The PDK used here is IHP SG13G2 with a modified .lib file: the timing, capacitance and power values were changed, while the .lef, .gds and wire RC files are unchanged. All results below are for the modified .lib, and differ from what the original PDK gives.

--- src/rtl/seq_restoring_divider.sv ---
// Restoring divider, one quotient bit per cycle; optional signed mode via DIV_SIGNED_EN.
// Latency: done WIDTH+1 cycles after accept (1 for divide-by-zero); start is ignored while busy, never queued.
module seq_restoring_divider #(
    parameter int WIDTH = 8
) (
    input  logic             clk,
    input  logic             rst,
    input  logic             start,
    input  logic [WIDTH-1:0] dividend,
    input  logic [WIDTH-1:0] divisor,
`ifdef DIV_SIGNED_EN
    input  logic             signed_op,
`endif
    output logic             busy,
    output logic             done,
    output logic [WIDTH-1:0] quotient,
    output logic [WIDTH-1:0] remainder,
    output logic             div_by_zero
);

    typedef enum logic [1:0] {IDLE, RUN, DONE} state_t;

    localparam int CW = $clog2(WIDTH + 1);

    state_t           state, state_nxt;
    logic [CW-1:0]    cnt;
    logic [WIDTH-1:0] rem;
    logic [WIDTH-1:0] qreg;
    logic [WIDTH-1:0] dvs;
    logic [WIDTH-1:0] mag_dvd, mag_dvs;
    logic [WIDTH-1:0] q_fix, r_fix;
    logic [WIDTH:0]   rem_sh;
    logic             last;

    // The partial remainder never exceeds the divisor, so WIDTH bits of state suffice;
    // the shifted trial value needs the extra bit.
    assign rem_sh = {rem, qreg[WIDTH-1]};
    assign last   = (cnt == CW'(WIDTH));
    assign busy   = (state != IDLE);
    assign done   = (state == DONE);

`ifdef DIV_SIGNED_EN
    logic neg_q, neg_r;

    always_comb begin
        mag_dvd = (signed_op && dividend[WIDTH-1]) ? WIDTH'(0) - dividend : dividend;
        mag_dvs = (signed_op && divisor[WIDTH-1])  ? WIDTH'(0) - divisor  : divisor;
        q_fix   = neg_q ? WIDTH'(0) - qreg : qreg;
        r_fix   = neg_r ? WIDTH'(0) - rem  : rem;
    end

    always_ff @(posedge clk or posedge rst) begin
        if (rst) begin
            neg_q <= 1'b0;
            neg_r <= 1'b0;
        end else if (state == IDLE && start) begin
            neg_q <= signed_op && (dividend[WIDTH-1] ^ divisor[WIDTH-1]);
            neg_r <= signed_op && dividend[WIDTH-1];
        end
    end
`else
    always_comb begin
        mag_dvd = dividend;
        mag_dvs = divisor;
        q_fix   = qreg;
        r_fix   = rem;
    end
`endif

    always_comb begin
        state_nxt = state;
        case (state)
            IDLE:    if (start) state_nxt = (divisor == '0) ? DONE : RUN;
            RUN:     if (last) state_nxt = DONE;
            DONE:    state_nxt = IDLE;
            default: state_nxt = IDLE;
        endcase
    end

    always_ff @(posedge clk or posedge rst) begin
        if (rst) begin
            state       <= IDLE;
            cnt         <= '0;
            rem         <= '0;
            qreg        <= '0;
            dvs         <= '0;
            quotient    <= '0;
            remainder   <= '0;
            div_by_zero <= 1'b0;
        end else begin
            state <= state_nxt;
            case (state)
                IDLE: begin
                    if (start) begin
                        qreg        <= mag_dvd;
                        dvs         <= mag_dvs;
                        rem         <= '0;
                        cnt         <= '0;
                        div_by_zero <= (divisor == '0);
                        if (divisor == '0) begin
                            quotient  <= '1;
                            remainder <= dividend;
                        end
                    end
                end
                RUN: begin
                    if (last) begin
                        quotient  <= q_fix;
                        remainder <= r_fix;
                    end else begin
                        cnt <= cnt + CW'(1);
                        if (rem_sh >= {1'b0, dvs}) begin
                            rem  <= WIDTH'(rem_sh - {1'b0, dvs});
                            qreg <= {qreg[WIDTH-2:0], 1'b1};
                        end else begin
                            rem  <= rem_sh[WIDTH-1:0];
                            qreg <= {qreg[WIDTH-2:0], 1'b0};
                        end
                    end
                end
                default: ;
            endcase
        end
    end

endmodule
--- config.mk ---
export PLATFORM = ihp-sg13g2
export DESIGN_NAME = seq_restoring_divider
export DESIGN_NICKNAME = d
export VERILOG_FILES = /design/src/rtl/seq_restoring_divider.sv
export SDC_FILE = /design/constraint.sdc
export NUM_CORES = 1
export LEC_CHECK = 0
export BUFFER_PORTS_ARGS = -buffer_cell sg13g2_buf_4
export CORE_MARGIN = 20
export CORE_UTILIZATION = 30
export DETAILED_ROUTE_END_ITERATION = 10
export LIB_FILES = /design/modified/sg13g2_stdcell_typ_1p20V_25C.lib
export PLACE_DENSITY_LB_ADDON = 0.08
export SLEW_MARGIN = 20
export SYNTH_ARGS = -nofsm -noshare
export SYNTH_HDL_FRONTEND = slang
export SYNTH_SLANG_ARGS = --single-unit
--- constraint.sdc ---
create_clock -name clk -period 1.59 [get_ports clk]
set_input_delay 0.0795 -clock clk [delete_from_list [all_inputs] [get_ports clk]]
set_output_delay 0.0795 -clock clk [all_outputs]
set_load 0.05 [all_outputs]
--- ihp-sg13g2_excerpts/config.mk ---
# Some lines of ihp-sg13g2/config.mk
# The design's config.mk overrides what is set with ?=.
export DONT_USE_CELLS += \
sg13g2_lgcp_1 \
sg13g2_sighold \
sg13g2_slgcp_1 \
sg13g2_dfrbp_2
export IO_PLACER_V ?= Metal2
export IO_PLACER_H ?= Metal3
export CORE_MARGIN ?= 17.5
export PLACE_DENSITY ?= 0.65
export MIN_ROUTING_LAYER    ?= Metal2
export MAX_ROUTING_LAYER    ?= Metal5
--- ihp-sg13g2_excerpts/tech.lef ---
# Some lines of ihp-sg13g2/lef/sg13g2_tech.lef
LAYER Metal2
  TYPE ROUTING ;
  DIRECTION VERTICAL ;
  PITCH 0.48 ;
  WIDTH 0.20 ;
END Metal2
LAYER Metal3
  TYPE ROUTING ;
  DIRECTION HORIZONTAL ;
  PITCH 0.42 ;
  WIDTH 0.20 ;
END Metal3
LAYER Metal4
  TYPE ROUTING ;
  DIRECTION VERTICAL ;
  PITCH 0.48 ;
  WIDTH 0.20 ;
END Metal4
LAYER Metal5
  TYPE ROUTING ;
  DIRECTION HORIZONTAL ;
  PITCH 0.42 ;
  WIDTH 0.20 ;
END Metal5
# Some lines of ihp-sg13g2/lef/sg13g2_stdcell.lef
SITE CoreSite
  CLASS CORE ;
  SIZE 0.48 BY 3.78 ;
END CoreSite
--- ihp-sg13g2_excerpts/setRC.tcl ---
# Some lines of ihp-sg13g2/setRC.tcl
# kohm/um and pF/um, for estimates until the routed wires are extracted.
set_layer_rc -layer Metal2 -resistance 2.53519E-03 -capacitance 1.69121E-04
set_layer_rc -layer Metal3 -resistance 1.54329E-03 -capacitance 1.82832E-04
set_layer_rc -layer Metal4 -resistance 6.31424E-04 -capacitance 1.66454E-04
set_layer_rc -layer Metal5 -resistance 6.84051E-04 -capacitance 8.57431E-05
set_wire_rc -signal -resistance 2.07259E-03 -capacitance 1.73072E-04
set_wire_rc -clock -resistance 2.48603E-03 -capacitance 1.44812E-04
--- ihp-sg13g2_excerpts/modified/cells.lib ---
/* modified .lib: these are not the original PDK's values */
/* An excerpt, not the whole library; the values are the modified ones that the flow read. It holds,
   for a selection of cell families, the type with the most instances after synthesis (run 1). It
   also covers part of the worst setup path after synthesis (run 1). Some of that path's arcs have
   their delay table, with only the index points near the path's slews and loads. Where several
   tables fit an arc's edges, the slowest sets its delay; tables that set no delay on this path are
   left out. Further tables are examples, with their first few index points only. Other cells,
   attributes and tables are omitted. */
/* /design/modified/sg13g2_stdcell_typ_1p20V_25C.lib (modified) */
library (sg13g2_stdcell_typ_1p20V_25C) {
  delay_model : table_lookup;
  capacitive_load_unit (1,pf);
  leakage_power_unit : "1pW";
  time_unit : "1ns";
  voltage_unit : "1V";
  nom_voltage : 1.2;
  power_lut_template (POWER_7x7ds1) {
    variable_1 : input_transition_time;
    variable_2 : total_output_net_capacitance;
  }
  lu_table_template (TIMING_DELAY_7x7ds1) {
    variable_1 : input_net_transition;
    variable_2 : total_output_net_capacitance;
  }
  power_lut_template (passive_POWER_7x1ds1) {
    variable_1 : input_transition_time;
  }
  cell (sg13g2_a21o_1) {
    area : 12.7008;
    pin (X) {
      direction : "output";
      function : "((A1*A2)+B1)";
      timing () {
        related_pin : "A1";
        timing_sense : positive_unate;
        timing_type : combinational;
        when : "!B1";
        cell_fall (TIMING_DELAY_7x7ds1) {
          index_1 ("0.0186, 0.0966");
          index_2 ("0.001, 0.0234");
          values ( \
            "0.0947922, 0.16034", \
            "0.125571, 0.191817" \
          );
        }
      }
    }
    pin (A1) {
      direction : "input";
      capacitance : 0.00214689;
      rise_capacitance : 0.00214088;
      fall_capacitance : 0.0021529;
    }
    pin (A2) {
      direction : "input";
      capacitance : 0.0022178;
      rise_capacitance : 0.0022526;
      fall_capacitance : 0.00218299;
    }
    pin (B1) {
      direction : "input";
      capacitance : 0.00207899;
      rise_capacitance : 0.00212981;
      fall_capacitance : 0.00202817;
    }
  }
  cell (sg13g2_a21oi_1) {
    area : 9.072;
    cell_leakage_power : 193.466;
    pin (Y) {
      direction : "output";
      function : "!((A1*A2)+B1)";
      internal_power () {
        related_pin : "B1";
        rise_power (POWER_7x7ds1) {
          index_1 ("0.0186, 0.0966, 0.174");
          index_2 ("0.001, 0.0234");
          values ( \
            "0.00240321, 0.0028827", \
            "0.00233951, 0.00261601", \
            "0.00250454, 0.00253398" \
          );
        }
      }
    }
    pin (A1) {
      direction : "input";
      capacitance : 0.002381;
      rise_capacitance : 0.00235888;
      fall_capacitance : 0.00240312;
    }
    pin (A2) {
      direction : "input";
      capacitance : 0.0024091;
      rise_capacitance : 0.0024457;
      fall_capacitance : 0.0023725;
    }
    pin (B1) {
      direction : "input";
      capacitance : 0.00227385;
      rise_capacitance : 0.00232955;
      fall_capacitance : 0.00221815;
    }
  }
  cell (sg13g2_a21oi_2) {
    area : 14.5152;
    pin (Y) {
      direction : "output";
      function : "!((A1*A2)+B1)";
      timing () {
        related_pin : "A2";
        timing_sense : negative_unate;
        timing_type : combinational;
        cell_fall (TIMING_DELAY_7x7ds1) {
          index_1 ("0.0966, 0.174, 0.3294");
          index_2 ("0.001, 0.0468");
          values ( \
            "0.0707615, 0.180571", \
            "0.0892357, 0.213807", \
            "0.114629, 0.268696" \
          );
        }
      }
    }
    pin (A1) {
      direction : "input";
      capacitance : 0.0045923;
      rise_capacitance : 0.00454891;
      fall_capacitance : 0.00463569;
    }
    pin (A2) {
      direction : "input";
      capacitance : 0.00480342;
      rise_capacitance : 0.00487537;
      fall_capacitance : 0.00473147;
    }
    pin (B1) {
      direction : "input";
      capacitance : 0.00445569;
      rise_capacitance : 0.0045675;
      fall_capacitance : 0.00434386;
    }
  }
  cell (sg13g2_and2_1) {
    area : 9.072;
    cell_leakage_power : 176.141;
    pin (X) {
      direction : "output";
      function : "(A*B)";
      timing () {
        related_pin : "A";
        timing_sense : positive_unate;
        timing_type : combinational;
        cell_rise (TIMING_DELAY_7x7ds1) {
          index_1 ("0.0186, 0.0966");
          index_2 ("0.001, 0.0234");
          values ( \
            "0.0603307, 0.122925", \
            "0.0896234, 0.153103" \
          );
        }
      }
    }
    pin (A) {
      direction : "input";
      capacitance : 0.00256799;
      rise_capacitance : 0.00256981;
      fall_capacitance : 0.00256615;
    }
    pin (B) {
      direction : "input";
      capacitance : 0.00256148;
      rise_capacitance : 0.00261539;
      fall_capacitance : 0.00250757;
    }
  }
  cell (sg13g2_buf_1) {
    area : 7.2576;
    cell_leakage_power : 220.634;
    pin (X) {
      direction : "output";
      function : "A";
      timing () {
        related_pin : "A";
        timing_sense : positive_unate;
        timing_type : combinational;
        cell_rise (TIMING_DELAY_7x7ds1) {
          index_1 ("0.0186, 0.0966");
          index_2 ("0.001, 0.0234");
          values ( \
            "0.0402577, 0.0934052", \
            "0.0672092, 0.120875" \
          );
        }
      }
    }
    pin (A) {
      direction : "input";
      capacitance : 0.002535;
      rise_capacitance : 0.00256786;
      fall_capacitance : 0.00250214;
    }
  }
  cell (sg13g2_dfrbpq_1) {
    area : 48.9888;
    cell_leakage_power : 648.355;
    pin (Q) {
      direction : "output";
      function : "IQ";
      timing () {
        related_pin : "CLK";
        timing_sense : non_unate;
        timing_type : rising_edge;
        cell_rise (TIMING_DELAY_7x7ds1) {
          index_1 ("0.0186, 0.0966, 0.174");
          index_2 ("0.001, 0.0234, 0.039");
          values ( \
            "0.132865, 0.188323, 0.225141", \
            "0.164801, 0.220747, 0.257664", \
            "0.186619, 0.242462, 0.27937" \
          );
        }
      }
    }
    pin (CLK) {
      direction : "input";
      capacitance : 0.00285277;
      rise_capacitance : 0.00305843;
      fall_capacitance : 0.00261283;
      internal_power () {
        rise_power (passive_POWER_7x1ds1) {
          index_1 ("0.0186, 0.0966, 0.174");
          values ( \
            "0.00872697, 0.0084218, 0.00844265" \
          );
        }
      }
    }
    pin (D) {
      direction : "input";
      capacitance : 0.00146221;
      rise_capacitance : 0.00145182;
      fall_capacitance : 0.00147261;
    }
    pin (RESET_B) {
      direction : "input";
      capacitance : 0.00523926;
      rise_capacitance : 0.00524949;
      fall_capacitance : 0.00523073;
    }
    ff (IQ,IQN) {
      clear : "RESET_B'";
      clocked_on : "CLK";
      next_state : "D";
    }
  }
  cell (sg13g2_inv_1) {
    area : 5.4432;
    cell_leakage_power : 103.325;
    pin (Y) {
      direction : "output";
      function : "!(A)";
      timing () {
        related_pin : "A";
        timing_sense : negative_unate;
        timing_type : combinational;
        cell_rise (TIMING_DELAY_7x7ds1) {
          index_1 ("0.0186, 0.0966, 0.174");
          index_2 ("0.001, 0.0234");
          values ( \
            "0.0183026, 0.0755582", \
            "0.0354517, 0.113367", \
            "0.0440188, 0.143317" \
          );
        }
      }
    }
    pin (A) {
      direction : "input";
      capacitance : 0.00324022;
      rise_capacitance : 0.0032987;
      fall_capacitance : 0.00318175;
    }
  }
  cell (sg13g2_mux2_1) {
    area : 18.144;
    cell_leakage_power : 475.434;
    pin (X) {
      direction : "output";
      function : "(!S*A0)+(S*A1)";
      timing () {
        related_pin : "A0";
        timing_sense : positive_unate;
        timing_type : combinational;
        cell_rise (TIMING_DELAY_7x7ds1) {
          index_1 ("0.0186, 0.0966");
          index_2 ("0.001, 0.0234, 0.039");
          values ( \
            "0.0575442, 0.108982, 0.141314", \
            "0.0834113, 0.135091, 0.167494" \
          );
        }
      }
    }
    pin (A0) {
      direction : "input";
      capacitance : 0.00236347;
      rise_capacitance : 0.00239956;
      fall_capacitance : 0.00232737;
    }
    pin (A1) {
      direction : "input";
      capacitance : 0.00245192;
      rise_capacitance : 0.00248787;
      fall_capacitance : 0.00241597;
    }
    pin (S) {
      direction : "input";
      capacitance : 0.00429276;
      rise_capacitance : 0.0043321;
      fall_capacitance : 0.00425343;
    }
  }
  cell (sg13g2_nand2_1) {
    area : 7.2576;
    cell_leakage_power : 148.679;
    pin (Y) {
      direction : "output";
      function : "!(A*B)";
    }
    pin (A) {
      direction : "input";
      capacitance : 0.00245304;
      rise_capacitance : 0.00248849;
      fall_capacitance : 0.00241759;
    }
    pin (B) {
      direction : "input";
      capacitance : 0.0025314;
      rise_capacitance : 0.00263163;
      fall_capacitance : 0.00243117;
    }
  }
  cell (sg13g2_nand2b_1) {
    area : 9.072;
    pin (Y) {
      direction : "output";
      function : "!(!A_N*B)";
      timing () {
        related_pin : "B";
        timing_sense : negative_unate;
        timing_type : combinational;
        cell_fall (TIMING_DELAY_7x7ds1) {
          index_1 ("0.0186, 0.0966");
          index_2 ("0.001, 0.0234");
          values ( \
            "0.0321771, 0.11263", \
            "0.0519937, 0.142771" \
          );
        }
      }
    }
    pin (A_N) {
      direction : "input";
      capacitance : 0.00190585;
      rise_capacitance : 0.00193129;
      fall_capacitance : 0.00188042;
    }
    pin (B) {
      direction : "input";
      capacitance : 0.00257156;
      rise_capacitance : 0.00267215;
      fall_capacitance : 0.00247098;
    }
  }
  cell (sg13g2_nor2_1) {
    area : 7.2576;
    cell_leakage_power : 183.261;
    pin (Y) {
      direction : "output";
      function : "!(A+B)";
      internal_power () {
        related_pin : "B";
        rise_power (POWER_7x7ds1) {
          index_1 ("0.0186, 0.0966");
          index_2 ("0.001, 0.0234, 0.039");
          values ( \
            "0.00276967, 0.00328771, 0.00329082", \
            "0.00266624, 0.00297364, 0.00301768" \
          );
        }
      }
    }
    pin (A) {
      direction : "input";
      capacitance : 0.00346638;
      rise_capacitance : 0.00343389;
      fall_capacitance : 0.00349887;
    }
    pin (B) {
      direction : "input";
      capacitance : 0.00332773;
      rise_capacitance : 0.00341176;
      fall_capacitance : 0.00324369;
    }
  }
  cell (sg13g2_nor3_1) {
    area : 9.072;
    pin (Y) {
      direction : "output";
      function : "!(A+B+C)";
      timing () {
        related_pin : "C";
        timing_sense : negative_unate;
        timing_type : combinational;
        cell_rise (TIMING_DELAY_7x7ds1) {
          index_1 ("0.0186, 0.0966");
          index_2 ("0.001, 0.0234, 0.039");
          values ( \
            "0.0417772, 0.194486, 0.298313", \
            "0.0607453, 0.216843, 0.321077" \
          );
        }
      }
    }
    pin (A) {
      direction : "input";
      capacitance : 0.00343252;
      rise_capacitance : 0.00338595;
      fall_capacitance : 0.00347907;
    }
    pin (B) {
      direction : "input";
      capacitance : 0.00344538;
      rise_capacitance : 0.00343442;
      fall_capacitance : 0.00345634;
    }
    pin (C) {
      direction : "input";
      capacitance : 0.00330459;
      rise_capacitance : 0.00339285;
      fall_capacitance : 0.00321633;
    }
  }
  cell (sg13g2_o21ai_1) {
    area : 9.072;
    cell_leakage_power : 229.218;
    pin (Y) {
      direction : "output";
      function : "!((A1+A2)*B1)";
      timing () {
        related_pin : "A2";
        timing_sense : negative_unate;
        timing_type : combinational;
        cell_fall (TIMING_DELAY_7x7ds1) {
          index_1 ("0.0186, 0.0966");
          index_2 ("0.001, 0.0234");
          values ( \
            "0.0251663, 0.0855507", \
            "0.040042, 0.107994" \
          );
        }
      }
    }
    pin (A1) {
      direction : "input";
      capacitance : 0.00380985;
      rise_capacitance : 0.00391452;
      fall_capacitance : 0.00370518;
    }
    pin (A2) {
      direction : "input";
      capacitance : 0.00377488;
      rise_capacitance : 0.00398612;
      fall_capacitance : 0.00356364;
    }
    pin (B1) {
      direction : "input";
      capacitance : 0.00362688;
      rise_capacitance : 0.00372857;
      fall_capacitance : 0.00352519;
    }
  }
  cell (sg13g2_or3_1) {
    area : 12.7008;
    cell_leakage_power : 218.242;
    pin (X) {
      direction : "output";
      function : "(A+B+C)";
    }
    pin (A) {
      direction : "input";
      capacitance : 0.00241263;
      rise_capacitance : 0.00242247;
      fall_capacitance : 0.0024028;
    }
    pin (B) {
      direction : "input";
      capacitance : 0.0023507;
      rise_capacitance : 0.00238487;
      fall_capacitance : 0.00231652;
    }
    pin (C) {
      direction : "input";
      capacitance : 0.00223486;
      rise_capacitance : 0.00232443;
      fall_capacitance : 0.00214531;
    }
  }
  cell (sg13g2_or4_2) {
    area : 16.3296;
    pin (X) {
      direction : "output";
      function : "(A+B+C+D)";
      timing () {
        related_pin : "D";
        timing_sense : positive_unate;
        timing_type : combinational;
        cell_fall (TIMING_DELAY_7x7ds1) {
          index_1 ("0.0186, 0.0966, 0.174");
          index_2 ("0.001, 0.0468, 0.078");
          values ( \
            "0.192425, 0.300969, 0.347708", \
            "0.219089, 0.327371, 0.374128", \
            "0.246666, 0.355284, 0.401834" \
          );
        }
      }
    }
    pin (A) {
      direction : "input";
      capacitance : 0.00238817;
      rise_capacitance : 0.0023981;
      fall_capacitance : 0.00237822;
    }
    pin (B) {
      direction : "input";
      capacitance : 0.00232047;
      rise_capacitance : 0.00235033;
      fall_capacitance : 0.00229061;
    }
    pin (C) {
      direction : "input";
      capacitance : 0.00229106;
      rise_capacitance : 0.00233636;
      fall_capacitance : 0.00224575;
    }
    pin (D) {
      direction : "input";
      capacitance : 0.0022116;
      rise_capacitance : 0.00230937;
      fall_capacitance : 0.00211383;
    }
  }
  cell (sg13g2_xnor2_1) {
    area : 14.5152;
    cell_leakage_power : 479.127;
    pin (Y) {
      direction : "output";
      function : "!(A^B)";
      timing () {
        related_pin : "A";
        timing_sense : non_unate;
        timing_type : combinational;
        cell_rise (TIMING_DELAY_7x7ds1) {
          index_1 ("0.0186, 0.0966, 0.174");
          index_2 ("0.001, 0.0234, 0.039");
          values ( \
            "0.0538521, 0.184551, 0.273584", \
            "0.0811184, 0.216397, 0.30579", \
            "0.0980567, 0.243903, 0.334069" \
          );
        }
      }
    }
    pin (A) {
      direction : "input";
      capacitance : 0.00539692;
      rise_capacitance : 0.00542878;
      fall_capacitance : 0.00536506;
    }
    pin (B) {
      direction : "input";
      capacitance : 0.00488478;
      rise_capacitance : 0.00490523;
      fall_capacitance : 0.00486433;
    }
  }
}
(results with the modified .lib)
=== After elaboration in Yosys (flattened, before gate mapping) ===
Index checks and enable logic that the tools add are counted.

* Logic and storage cells: 49
* Register bits: 47
* Input bits: 19
* Output and inout bits: 19

* Eq/ne operators: 7
* $lt $le $gt $ge: 1
* $add $sub $neg: 2
* Mux-type cells: 23
* Reductions and logical operators: 8

{| class="wikitable"
|+ Operators by type and width
! cell !! count
|-
| $mux W8 || 11
|-
| $pmux W8 S2 || 4
|-
| $ge A9 B8 Y1 || 1
|-
| $logic_not A8 Y1 || 1
|-
| $mux W4 || 2
|-
| $ne A2 B2 Y1 const B || 4
|-
| $pmux W4 S2 || 1
|-
| $sub A8 B8 Y8 || 1
|-
| $mux W2 || 3
|-
| $add A4 B1 Y4 const B || 1
|-
| $eq A4 B4 Y1 const B || 1
|-
| $pmux W2 S2 || 1
|-
| $reduce_and A2 Y1 || 2
|-
| $reduce_and A4 Y1 || 1
|-
| $reduce_bool A2 Y1 || 2
|-
| $reduce_and A3 Y1 || 1
|-
| $eq A2 B1 Y1 const B || 1
|-
| $eq A2 B2 Y1 const B || 1
|-
| $logic_not A2 Y1 || 1
|-
| $mux W1 || 1
|}

=== Logic depth before layout (Yosys ltp) ===
Gate-level depths: netlist (run 1).

* Word-level depth: 4
* Gate-level depth with buffers: 9
* Gate-level depth less buffers: 8

=== Least setup slack after synthesis (run 1) ===
OpenSTA, ideal clock, no wires.

* Kind: register to register
* Start: register rem[0] (netlist: r_fix[0])
* End: register rem[5] (netlist: r_fix[5])
* Arrival: 1057 ps
* Library setup time: 101 ps
* Period minus slack after synthesis: 1157 ps
* Path buffers: 0
* Cell stages (with the launch flop): 9
* Data required time: 1489 ps
* Setup slack: 433 ps
* Cell sequence: dfrbpq_1 -> nand2b_1 -> a221oi_1 -> a21oi_2 -> nor3_1 -> o21ai_1 -> or4_2 -> a21o_1 -> nand4_1

* Word-level cells in the longest chain between the ends: 4
* Elaborated cells on any way between the ends: 5
* Those cells by class: add/sub: 1; order compare: 1; mux: 3

{| class="wikitable"
|+ Ends and longest elaborated chain
! item !! RTL line !! source
|-
| start: declaration || 27 || <nowiki>logic [WIDTH-1:0] rem;</nowiki>
|-
| start signal: assignment || 113 || <nowiki>rem <= WIDTH'(rem_sh - {1'b0, dvs});</nowiki>
|-
| start signal: assignment || 116 || <nowiki>rem <= rem_sh[WIDTH-1:0];</nowiki>
|-
| $sub A8 B8 Y8 or $ge A9 B8 Y1 (tied branches) || 113, 112 ||
|-
| $mux W8 * || 112 || <nowiki>if (rem_sh >= {1'b0, dvs}) begin</nowiki>
|-
| $mux W8 * || 107 || <nowiki>if (last) begin</nowiki>
|-
| $pmux W8 S2 * || 92 || <nowiki>case (state)</nowiki>
|}

Mark *: on every way between the ends. The rest lies on a longest branch, timed or not. The select of a mux whose other input is x is not followed.
A chain may end at the register's enable or synchronous reset.

=== Worst setup path in the final report (run 1) ===
* Start: register dvs[0]
* End: register rem[5] (netlist: r_fix[5])

* Word-level cells in the longest chain between the ends: 4
* Elaborated cells on any way between the ends: 5
* Those cells by class: add/sub: 1; order compare: 1; mux: 3

{| class="wikitable"
|+ Ends and longest elaborated chain
! item !! RTL line !! source
|-
| start: declaration || 29 || <nowiki>logic [WIDTH-1:0] dvs;</nowiki>
|-
| start signal: assignment || 96 || <nowiki>dvs <= mag_dvs;</nowiki>
|-
| $sub A8 B8 Y8 or $ge A9 B8 Y1 (tied branches) || 113, 112 ||
|-
| $mux W8 * || 112 ||
|-
| $mux W8 * || 107 ||
|-
| $pmux W8 S2 * || 92 ||
|}

Marked as above.

=== Cells and area after synthesis (run 1), for the excerpt's cell types ===
{| class="wikitable"
|+ Cells by type
! cell !! count !! total area (µm²)
|-
| dfrbpq_1 || 47 || 2302.5
|-
| nor2_1 || 31 || 225.0
|-
| nand2_1 || 27 || 196.0
|-
| a21oi_1 || 26 || 235.9
|-
| o21ai_1 || 22 || 199.6
|-
| inv_1 || 20 || 108.9
|-
| buf_1 || 11 || 79.8
|-
| xnor2_1 || 8 || 116.1
|-
| and2_1 || 7 || 63.5
|-
| nand2b_1 || 7 || 63.5
|-
| nor3_1 || 6 || 54.4
|-
| mux2_1 || 5 || 90.7
|-
| a21o_1 || 2 || 25.4
|-
| or3_1 || 2 || 25.4
|-
| or4_2 || 1 || 16.3
|-
| a21oi_2 || 1 || 14.5
|-
| other types (13) || 50 || 551.2
|-
| all cells || 273 || 4368.7
|}

=== Slew, load and delay along the worst setup path after synthesis (run 1) ===
OpenSTA, ideal clock, no wires.

* Kind: register to register
* Clock arrival at the launching flip-flop: 0.0000 ns

{| class="wikitable"
|+ Arc by arc
! cell !! arc !! transitions !! slew at the input (ns) !! fanout !! output load (pF) !! cell delay (ns) !! arrival at the output (ns)
|-
| dfrbpq_1 || CLK->Q || rise->rise || 0.0000 || 5 || 0.0167 || 0.1641 || 0.1641
|-
| nand2b_1 || B->Y || rise->fall || 0.0659 || 2 || 0.0058 || 0.0629 || 0.2270
|-
| a221oi_1 || B1->Y || fall->rise || 0.0446 || 3 || 0.0117 || 0.2070 || 0.4340
|-
| a21oi_2 || A2->Y || rise->fall || 0.2202 || 4 || 0.0132 || 0.1324 || 0.5664
|-
| nor3_1 || C->Y || fall->rise || 0.0828 || 1 || 0.0040 || 0.0781 || 0.6445
|-
| o21ai_1 || A2->Y || rise->fall || 0.0747 || 4 || 0.0102 || 0.0629 || 0.7074
|-
| or4_2 || D->X || fall->fall || 0.0514 || 1 || 0.0022 || 0.2064 || 0.9138
|-
| a21o_1 || A1->X || fall->fall || 0.0520 || 1 || 0.0025 || 0.1123 || 1.0261
|-
| nand4_1 || B->Y || fall->rise || 0.0273 || 1 || 0.0014 || 0.0304 || 1.0565
|}

* Arrival: 1.0565 ns
* Data required time: 1.4893 ns
* Setup slack: 0.4328 ns

(results with the modified .lib)
==> results of run 1 <==
## synthesized netlist by cell type (8+ instances only)
master,instances
a21oi_1,26
a22oi_1,10
buf_1,11
dfrbpq_1,47
inv_1,20
nand2_1,27
nand3_1,11
nor2_1,31
o21ai_1,22
xnor2_1,8
## metrics by stage
step,hold WS [ns],std cells
CTS,0.00199,330
detailed placement,0.208,320
finish,0.0143,332
global route,0.00334,332
floorplan,0.153,273
global placement,0.211,320
## area by class of cell
cell class	instances	share of cell area
Sequential cell	47	0.447
Multi-Input combinational cell	194	0.362
Timing Repair Buffer	61	0.143
Clock buffer	10	0.0271
Inverter	20	0.0211
## cell usage in the layout (no fill, tap or decap), types with 8 or more instances in the layout
cell and n:
buf_1 21, a21oi_1 26, a22oi_1 10, buf_4 47
nand3_1 11, inv_1 20, dfrbpq_1 47, xnor2_1 8
o21ai_1 22, nor2_1 31, nand2_1 27
## flip-flops by register name, indices dropped and copies added (netlist names)
signal / flops
quotient: 8
q_fix: 8
r_fix: 8
div_by_zero: 1
state: 2
dvs: 8
remainder: 8
cnt: 4
## power by group
part | internal [uW] | total (uW) | switching, uW
combinational | 972 | 2310 | 1340
sequential | 1910 | 2200 | 287
clock | 157 | 442 | 283
## logic make-up after synthesis
logic type	Yosys count	share of synthesized area
flip-flops	47	0.527
multiplexers	6	0.0253
XOR/XNOR	11	0.0365
buffers and inverters	32	0.0453
AND/OR/NAND/NOR	114	0.226
AO/OA/AOI/OAI	63	0.140
## worst max path at each step
| stage | start | endpoint | slack, ns | cells past startpoint |
|---|---|---|---|---|
| 2_1_floorplan | r_fix[0] | r_fix[5] | 0.43 | 8 |
| 3_3_place_gp | dvs[0] | r_fix[5] | 0.26 | 8 |
| 3_5_place_dp | q_fix[7] | r_fix[5] | 0.23 | 8 |
| 4_1_cts | q_fix[7] | r_fix[5] | 0.22 | 8 |
| 5_1_grt | q_fix[7] | r_fix[5] | 0.08 | 8 |
| 6_report | dvs[0] | r_fix[5] | 0.22 | 8 |
## critical path, delay by kind of cell, from the launching register on
kind | cells | cell delay [ns]
flops | 1 | 0.16
simple gates | 4 | 0.41
compound gates | 4 | 0.69
## routing by layer
layer	up-vias	wire length, um
Metal1	1089	-
Metal3	6	4210
Metal5	-	0
Metal2	923	4740
Metal4	0	21
==> Implementation_results.wiki, run 1 <==
{| class="wikitable"
! Metric !! Value
|-
| Final max-slew violation count || 0
|-
| Vias per cell || 6.08
|-
| Total grt overflow || 0
|-
| Post-Route Setup TNS || 0 ns
|-
| Post-synth cell types || 29
|-
| Clock tree buffer depth || 2
|-
| Avg Synthesized Cell Area || roughly 16 um2
|-
| Hold WC Path Type || in -> reg
|-
| Share of cells above drive strength 1 || 0.160
|-
| Peak fanout along the critical path || 5
|-
| Post-Synthesis Cells || around 270
|-
| Total clock sinks || between 40 and 50
|-
| Area Growth Syn to Fin || 18.0%
|-
| Final setup violating endpoints || 0
|-
| Element type at the critical path start || register
|-
| Metal2 capacity usage during global routing || 0.119
|-
| First-pass GRT wire length || ~14000 um
|-
| Vias in the first global route || 2219
|-
| Clock root buffer || buf_4
|-
| Nets in the synthesized netlist || between 200 and 300
|-
| Final critical delay including setup and external delays || ~1.4 ns
|-
| Diode insertion count for antenna repair || 0
|-
| First-pass iteration count of the detailed router || 4
|-
| Placement-stage cell area || about 0.005 mm2
|-
| Register-to-register setup slack || between 0.2 and 0.25 ns
|-
| Data arrival time of the critical path || roughly 1.5 ns
|-
| Metal3 global-route usage || 0.0846
|-
| Drt drc || 0
|-
| Number of nets in the final layout || ~350
|-
| Avg WL per Cell || about 27 um
|-
| Number of max-fanout violations in the final report || 0
|-
| Total Wirelength || between 8000 and 9000 um
|-
| Max H-tree Level || 3
|-
| TAP cells || 0
|-
| Number of buffers inserted during clock tree synthesis || 9
|-
| Sum of internal, switching and leakage power || slightly below 5000 uW
|-
| Critical Path Max Stage Delay || approximately 0.32 ns
|-
| Core area || roughly 0.014 mm2
|-
| Clock edge transition at the registers on the reported setup and hold paths || 0.04 ns
|-
| Worst r2r dst || r_fix[5]
|-
| Number of hold violations in the final report || 0
|-
| Port-buffer cells || 37
|-
| CTS Hold Buffers Added || 0
|-
| Maximum VDD drop || between 9000 and 10000 uV
|-
| Kind of capture point of the worst setup path || register
|-
| Most frequent cell on the critical path || a221oi_1
|-
| Final core utilization || 0.365
|-
| Leakage component of the power || around 1.2 uW
|-
| Effective utilization at floorplan || 0.309
|-
| Sequential area share after synthesis || 0.527
|-
| Post-route antenna net violation count || 0
|-
| Area share of the largest cell type after synthesis || 0.527
|-
| Storage element area || between 0.002 and 0.0025 mm2
|-
| Slew of the pin with the lowest slew margin || approximately 0.33 ns
|-
| Final clock period utilization by the worst path || 0.859
|-
| Floorplan row count || 31
|-
| Library cell contributing the largest single delay on the critical path || a221oi_1
|-
| Clock insertion delay at the later pin of the skew report || 0.19 ns
|-
| Start point of the worst min-delay path || divisor[3]
|-
| Cell breakdown of the critical path || nor2b_2 > a221oi_1 > a21oi_2 > nor2_1 > a221oi_1 > nand2b_2 > a21o_1 > nand4_1
|-
| Most area-consuming cells after synthesis || dfrbpq_1 53%, a21oi_1 5.4%, nor2_1 5.1%, o21ai_1 4.6%, nand2_1 4.5%
|-
| Maximum number of pins on one net before global-route repair || 9
|-
| Unrepaired setup endpoints after global routing || no
|-
| Number of placed I/O pins || 38
|-
| Mapped cell area || about 0.0044 mm2
|-
| Max-capacitance violation count || 0
|-
| Post-detailed-placement half-perimeter wirelength || roughly 7000 um
|-
| CTS tree || built
|-
| Detailed router's first-iteration violation count || 94
|-
| Die Footprint || roughly 0.026 mm2
|-
| Post-layout instance area || slightly above 0.005 mm2
|-
| Die extent in x || between 150 and 200 um
|-
| Post-synthesis register bit count || between 40 and 50
|-
| Die Ht || about 160 um
|-
| Number of antenna violations at the first check in global routing || 0
|-
| Routability congestion estimate from global placement || 0.481
|-
| Cell count of the worst hold path || 3
|-
| Worst Hold End || dvs[3]
|-
| Power per standard cell area || around 960 mW/mm2
|-
| Routing layer with the top usage in global route || Metal2
|-
| Tot GR Track Use || 0.0499
|-
| Critical path start-end classification || reg -> reg
|-
| R2r worst-path depth || 8
|-
| Resized Gates After CTS || 0
|-
| DP Worst Slack || approximately 0.23 ns
|-
| Dominant register cell in the synthesized netlist || dfrbpq_1
|-
| CP Data Required Time || roughly 1.7 ns
|-
| GR Layer Usage Metal4 || 0
|-
| Fill cell count || 947
|-
| Number of warnings reported in the yosys synthesis log || 1
|-
| Slew headroom || 0.870
|-
| Outcome || finished, final reports clean
|-
| Startpoint of the worst-slack reg-to-reg timing path || dvs[0]
|-
| Cell type with the largest total area after synthesis || dfrbpq_1
|-
| Layout Skew || about 0.0055 ns
|-
| Final setup slack of the worst path || 0.224 ns
|-
| Via count of the routed design || 2018
|-
| Max Fclk || roughly 730 MHz
|-
| Buffers inserted during post-CTS setup optimization || 0
|-
| Footprint of the multi-input gates || around 0.0019 mm2
|}
Power figures use the tool's default switching activity.
==> run 2, diff against run 1 <==
--- a/config.mk
+++ b/config.mk
@@ -6,6 +6,8 @@
 export NUM_CORES = 1
 export LEC_CHECK = 0
 export BUFFER_PORTS_ARGS = -buffer_cell sg13g2_buf_4
+export CELL_PAD_IN_SITES_DETAIL_PLACEMENT = 1
+export CELL_PAD_IN_SITES_GLOBAL_PLACEMENT = 2
 export CORE_MARGIN = 20
 export CORE_UTILIZATION = 30
 export DETAILED_ROUTE_END_ITERATION = 10
(results with the modified .lib)
==> run 2 against run 1 <==
  * Clock power down 2%
  * Non-clock buffer count up 1
  * Total power up 0.31%
  * Largest cell class unchanged
  * Critical endpoint is now r_fix[0]
  * First-iteration DRC count down 3.2%
  * Routed wire length up 5.2%
==> Implementation_results.wiki, run 2 (synthesis gave the netlist of run 1 again) <==
{| class="wikitable"
! Metric !! Value
|-
| Storage element area || 0.00230 mm2
|-
| Routability congestion estimate from global placement || 0.492
|-
| Clock tree buffer depth || 2
|-
| Switching share of power || 0.388
|-
| Vias in the first global route || between 2000 and 2500
|-
| Power share of the combinational group || 0.468
|-
| Power per standard cell area || roughly 960 mW/mm2
|-
| Layout Skew || ~0.0038 ns
|-
| Post-Route Setup TNS || 0 ns
|-
| Critical path start-end classification || reg -> reg
|-
| Data arrival time of the critical path || ~1.4 ns
|-
| Register-to-register setup slack || ~0.27 ns
|-
| Vias per cell || about 6.0
|-
| Number of buffers inserted during clock tree synthesis || 9
|-
| Final clock period utilization by the worst path || 0.830
|-
| Post-route antenna net violation count || 0
|-
| Die Footprint || 0.0258 mm2
|-
| Number of hold violations in the final report || 0
|-
| First-pass GRT wire length || about 15000 um
|-
| Hold WC Path Type || in -> reg
|-
| Clock root buffer || buf_4
|-
| Final setup slack of the worst path || between 0.2 and 0.3 ns
|-
| First-pass iteration count of the detailed router || 4
|-
| Clock network power share || 0.087
|-
| Peak fanout along the critical path || 5
|-
| Most common cell after layout, fill and taps aside || dfrbpq_1
|-
| Kind of capture point of the worst setup path || register
|-
| Detailed router's first-iteration violation count || 91
|-
| Die extent in x || 161 um
|-
| Slew of the pin with the lowest slew margin || between 0.2 and 0.3 ns
|-
| Buffers inserted during post-CTS setup optimization || 0
|-
| Fill cell count || between 1000 and 1500
|-
| Effective utilization at floorplan || 0.309
|-
| Placement-stage cell area || between 0.004 and 0.005 mm2
|-
| Cell count of the worst hold path || 3
|-
| Max H-tree Level || 3
|-
| P_int || between 3000 and 4000 uW
|-
| Sum of internal, switching and leakage power || 4970 uW
|-
| Element type at the critical path start || register
|-
| CP Data Required Time || around 1.7 ns
|-
| Max Fclk || roughly 760 MHz
|-
| CTS tree || built
|-
| Highest-count cells in the layout ignoring fill and taps || 47 x dfrbpq_1, 46 x buf_4, 31 x nor2_1
|-
| Number of antenna violations at the first check in global routing || 0
|-
| Number of nets in the final layout || 353
|-
| Final max-slew violation count || 0
|-
| Slew headroom || 0.893
|-
| Die Ht || about 160 um
|-
| Total Wirelength || roughly 9400 um
|-
| Clock insertion delay at the later pin of the skew report || 0.19 ns
|-
| Share of cells above drive strength 1 || 0.162
|-
| Number of max-fanout violations in the final report || 0
|-
| Post-detailed-placement half-perimeter wirelength || about 7500 um
|-
| Via count of the routed design || roughly 2000
|-
| Drt drc || 0
|-
| Area Growth Syn to Fin || 17.9%
|-
| Maximum number of pins on one net before global-route repair || 9
|-
| R2r worst-path depth || 8
|-
| Floorplan row count || 31
|-
| Final critical delay including setup and external delays || between 1 and 1.5 ns
|-
| Total grt overflow || 0
|-
| Tot GR Track Use || 0.0518
|-
| Clock edge transition at the registers on the reported setup and hold paths || roughly 0.040 ns
|-
| Maximum VDD drop || about 12000 uV
|-
| Post-layout instance area || about 0.0052 mm2
|-
| Diode insertion count for antenna repair || 0
|-
| Footprint of the multi-input gates || 0.00187 mm2
|-
| Core area || roughly 0.014 mm2
|-
| Final setup violating endpoints || 0
|-
| Finished Layout Cells || roughly 330
|-
| Leakage component of the power || 1.19 uW
|-
| Port-buffer cells || 37
|-
| Max-capacitance violation count || 0
|-
| Sequential share of power || 0.445
|-
| Power dissipated by switching net loads || approximately 1900 uW
|-
| Total clock sinks || 47
|-
| DP Worst Slack || roughly 0.26 ns
|-
| Unrepaired setup endpoints after global routing || no
|-
| Number of placed I/O pins || 38
|-
| Outcome || finished, final reports clean
|-
| Cell total after placement || about 320
|-
| TAP cells || 0
|-
| Avg WL per Cell || between 20 and 30 um
|}
==> run 2: cell count changes in the layout (fill, tap and decap cells not counted) <==
cell	before	now
buf_2	1	3
dlygate4sd3_1	2	1
buf_1	21	22
buf_4	47	46
==> run 2: worst paths after layout <==
| path | startpoint | to |
|---|---|---|
| max | r_fix[0] | r_fix[0] |
| min in group asynchronous | rst | quotient[1] |
| min | divisor[5] | dvs[5] |
| min reg2reg | r_fix[2] | r_fix[2] |
| max reg2reg | r_fix[0] | r_fix[0] |
| max in group asynchronous | rst | cnt[1] |
==> run 2: repair_timing <==
item,CTS,global route
endpoints found under the hold margin,0,1
hold buffers,0,1
gates resized for setup,0,0
setup endpoints to repair,0,0
==> run 2: power groups by stage <==
stage	clock (uW)	combinational [uW]	sequential [uW]
after floorplan	0	1410	2460
after global placement	0	2340	2220
after detailed placement	0	2350	2230
after CTS	452	2370	2220
after global routing	496	2600	2270
final	434	2320	2210
==> run 2: area by class of cell <==
type,count,area share
clock buffer,10,0.0271
inverter,20,0.0211
multi-input combinational,194,0.363
sequential,47,0.447
timing repair buffer,62,0.142
==> run 2: critical path, stage by stage, from the launching register on <==
cell	delay, ns
dfrbpq_1	0.20
nand2b_1	0.08
a221oi_1	0.23
a21oi_2	0.15
nor2_1	0.09
a221oi_1	0.16
nand2b_2	0.16
mux2_1	0.11
nand3_1	0.06
==> run 2: metal layers <==
metal | track usage | up-vias | wire [um]
Metal3 | 0.0865 | 13 | 4540
Metal1 | - | 1092 | -
Metal5 | 0 | - | 0
Metal4 | 0.00264 | 0 | 137
Metal2 | 0.122 | 901 | 4760
==> run 2: stage by stage <==
step	hold WS (ns)	util
3_3_place_gp	0.209	0.354
2_1_floorplan	0.153	-
3_5_place_dp	0.212	0.354
5_1_grt	0.000957	0.365
6_report	0.0157	0.365
4_1_cts	0.00435	0.364
==> run 3, diff against run 2 <==
==> constraint.sdc (replaced) <==
create_clock -name clk -period 1.4 [get_ports clk]
set_input_delay 0.07 -clock clk [delete_from_list [all_inputs] [get_ports clk]]
set_output_delay 0.07 -clock clk [all_outputs]
set_load 0.05 [all_outputs]
(results with the modified .lib)
==> run 3 against run 2 <==
  * Hold slack lost 0.0061 ns
  * Cell area grew 1.0%
  * Sequential power grew 14%
  * Clock skew grew 0.0019 ns
  * Non-clock buffer count grew 5
  * Utilization grew 0.37 points
==> Implementation_results.wiki, run 3 (synthesis gave the netlist of run 1 again) <==
{| class="wikitable"
! Metric !! Value
|-
| Floorplan row count || 31
|-
| Core area || 0.0141 mm2
|-
| Outcome || finished, final reports clean
|-
| Highest-count cells in the layout ignoring fill and taps || 47 x buf_4, 47 x dfrbpq_1, 31 x nor2_1
|-
| Max-capacitance violation count || 0
|-
| Number of hold violations in the final report || 0
|-
| Avg WL per Cell || roughly 29 um
|-
| Element type at the critical path start || register
|-
| Vias in the first global route || approximately 2300
|-
| DP Worst Slack || roughly 0.018 ns
|-
| Clock insertion delay at the later pin of the skew report || around 0.19 ns
|-
| Uppermost metal layer occupied by signal nets || Metal4
|-
| Final core utilization || 0.369
|-
| Post-detailed-placement half-perimeter wirelength || between 7000 and 8000 um
|-
| Final setup violating endpoints || 0
|-
| Clock edge transition at the registers on the reported setup and hold paths || 0.04 ns
|-
| Number of antenna violations at the first check in global routing || 0
|-
| First-pass GRT wire length || 15500 um
|-
| Share of cells above drive strength 1 || 0.163
|-
| TAP cells || 0
|-
| Port-buffer cells || 37
|-
| Drt drc || 0
|-
| Leakage component of the power || between 1 and 1.5 uW
|-
| Max Fclk || between 700 and 800 MHz
|-
| Die Ht || ~160 um
|-
| Start point of the worst min-delay path || divisor[4]
|-
| First-pass iteration count of the detailed router || 4
|-
| Final Hold Slack || 0.00957 ns
|-
| Vias per cell || around 6.1
|-
| Metal4 layer wire length in the routed design || 44 um
|-
| Total Wirelength || about 9700 um
|-
| Detailed router's first-iteration violation count || 83
|-
| Max H-tree Level || 3
|-
| Routability congestion estimate from global placement || 0.497
|-
| Post-route Metal2 wirelength || about 5100 um
|-
| Resized Gates After CTS || 0
|-
| Maximum number of pins on one net before global-route repair || 9
|-
| CTS tree || built
|-
| Number of placed I/O pins || 38
|-
| Post-route antenna net violation count || 0
|-
| Final max-slew violation count || 0
|-
| Start point of the critical path || r_fix[0]
|-
| Via count of the routed design || 2072
|-
| Kind of capture point of the worst setup path || register
|-
| Tot GR Track Use || 0.0538
|-
| Clock root buffer || buf_4
|-
| Data arrival time of the critical path || 1.37 ns
|-
| Number of max-fanout violations in the final report || 0
|-
| Footprint of the multi-input gates || approximately 0.0019 mm2
|-
| Clock tree buffer depth || 2
|-
| Final setup slack of the worst path || roughly 0.12 ns
|-
| Slew of the pin with the lowest slew margin || about 0.22 ns
|-
| Critical path start-end classification || reg -> reg
|-
| Post-layout instance area || 0.00520 mm2
|-
| Power per standard cell area || roughly 1100 mW/mm2
|-
| Diode insertion count for antenna repair || 0
|-
| Layout Skew || 0.00571 ns
|-
| Maximum VDD drop || about 26000 uV
|-
| Final clock period utilization by the worst path || 0.916
|-
| Startpoint of the worst-slack reg-to-reg timing path || r_fix[0]
|-
| Die extent in x || about 160 um
|-
| Total clock sinks || between 40 and 50
|-
| Number of buffers inserted during clock tree synthesis || 9
|-
| CP Data Required Time || between 1 and 1.5 ns
|-
| Area Growth Syn to Fin || 19.1%
|-
| Effective utilization at floorplan || 0.309
|-
| Hold WC Path Type || in -> reg
|-
| Slew headroom || 0.911
|-
| Placement-stage cell area || 0.00500 mm2
|-
| Number of nets in the final layout || around 360
|-
| Die Footprint || about 0.026 mm2
|-
| Final critical delay including setup and external delays || around 1.3 ns
|-
| Peak fanout along the critical path || 5
|-
| Fill cell count || approximately 990
|-
| Total grt overflow || 0
|-
| Sum of internal, switching and leakage power || 5720 uW
|-
| Metal3 WL post-DR || between 4000 and 5000 um
|-
| Storage element area || ~0.0023 mm2
|}
-- run 3: cell count changes in the layout (fill, tap and decap cells not counted), sizes merged --
cell         before  now
dlygate4sd3       1    2
buf              71   75
-- run 3: cell type report --
cell class                 instances  area share
multi-input combinational        194       0.359
timing repair buffer              67       0.151
clock buffer                      10      0.0268
inverter                          20      0.0209
sequential                        47       0.442
-- run 3: final timing paths --
path	end	slack, ns	depth (start not counted)
min in group asynchronous	quotient[1]	0.17	2
max in group asynchronous	cnt[3]	0.81	4
worst min-delay path	dvs[4]	0.01	3
worst max register to register	r_fix[0]	0.12	10
worst min register to register	r_fix[2]	0.23	2
worst max-delay path	r_fix[0]	0.12	10
-- run 3: report_power, final --
group          internal [uW]  total, uW  switching, uW
Clock                    179        505            326
Combinational           1140       2710           1570
Sequential              2170       2510            340
Total                   3490       5720           2230
-- run 3: per-stage QoR --
step | std cells | TNS [ns]
4_1_cts | 335 | 0
3_3_place_gp | 323 | 0
2_1_floorplan | 273 | 0
5_1_grt | 338 | -0.0370
6_report | 338 | 0
3_5_place_dp | 323 | 0
-- run 3: critical path, stage by stage, from the launching register on --
cell and delay [ns]:
dfrbpq_1 0.19, nand2b_1 0.07, a221oi_1 0.18, buf_2 0.10
a21oi_2 0.08, nor2_1 0.08, a221oi_1 0.10, buf_4 0.09
nand2b_2 0.11, mux2_1 0.11, nand3_1 0.06
-- run 3: timing repair --
action | 4_1_cts | 5_1_grt
setup buffers | 0 | 3
hold buffers | 2 | 0
setup endpoints to repair | 0 | 8
hold endpoints to repair | 2 | 0
-- run 3: metal layers --
metal,vias to the layer above,global-route usage
Metal1,1099,-
Metal2,966,0.129
Metal3,7,0.0903
Metal4,0,0
Metal5,-,0
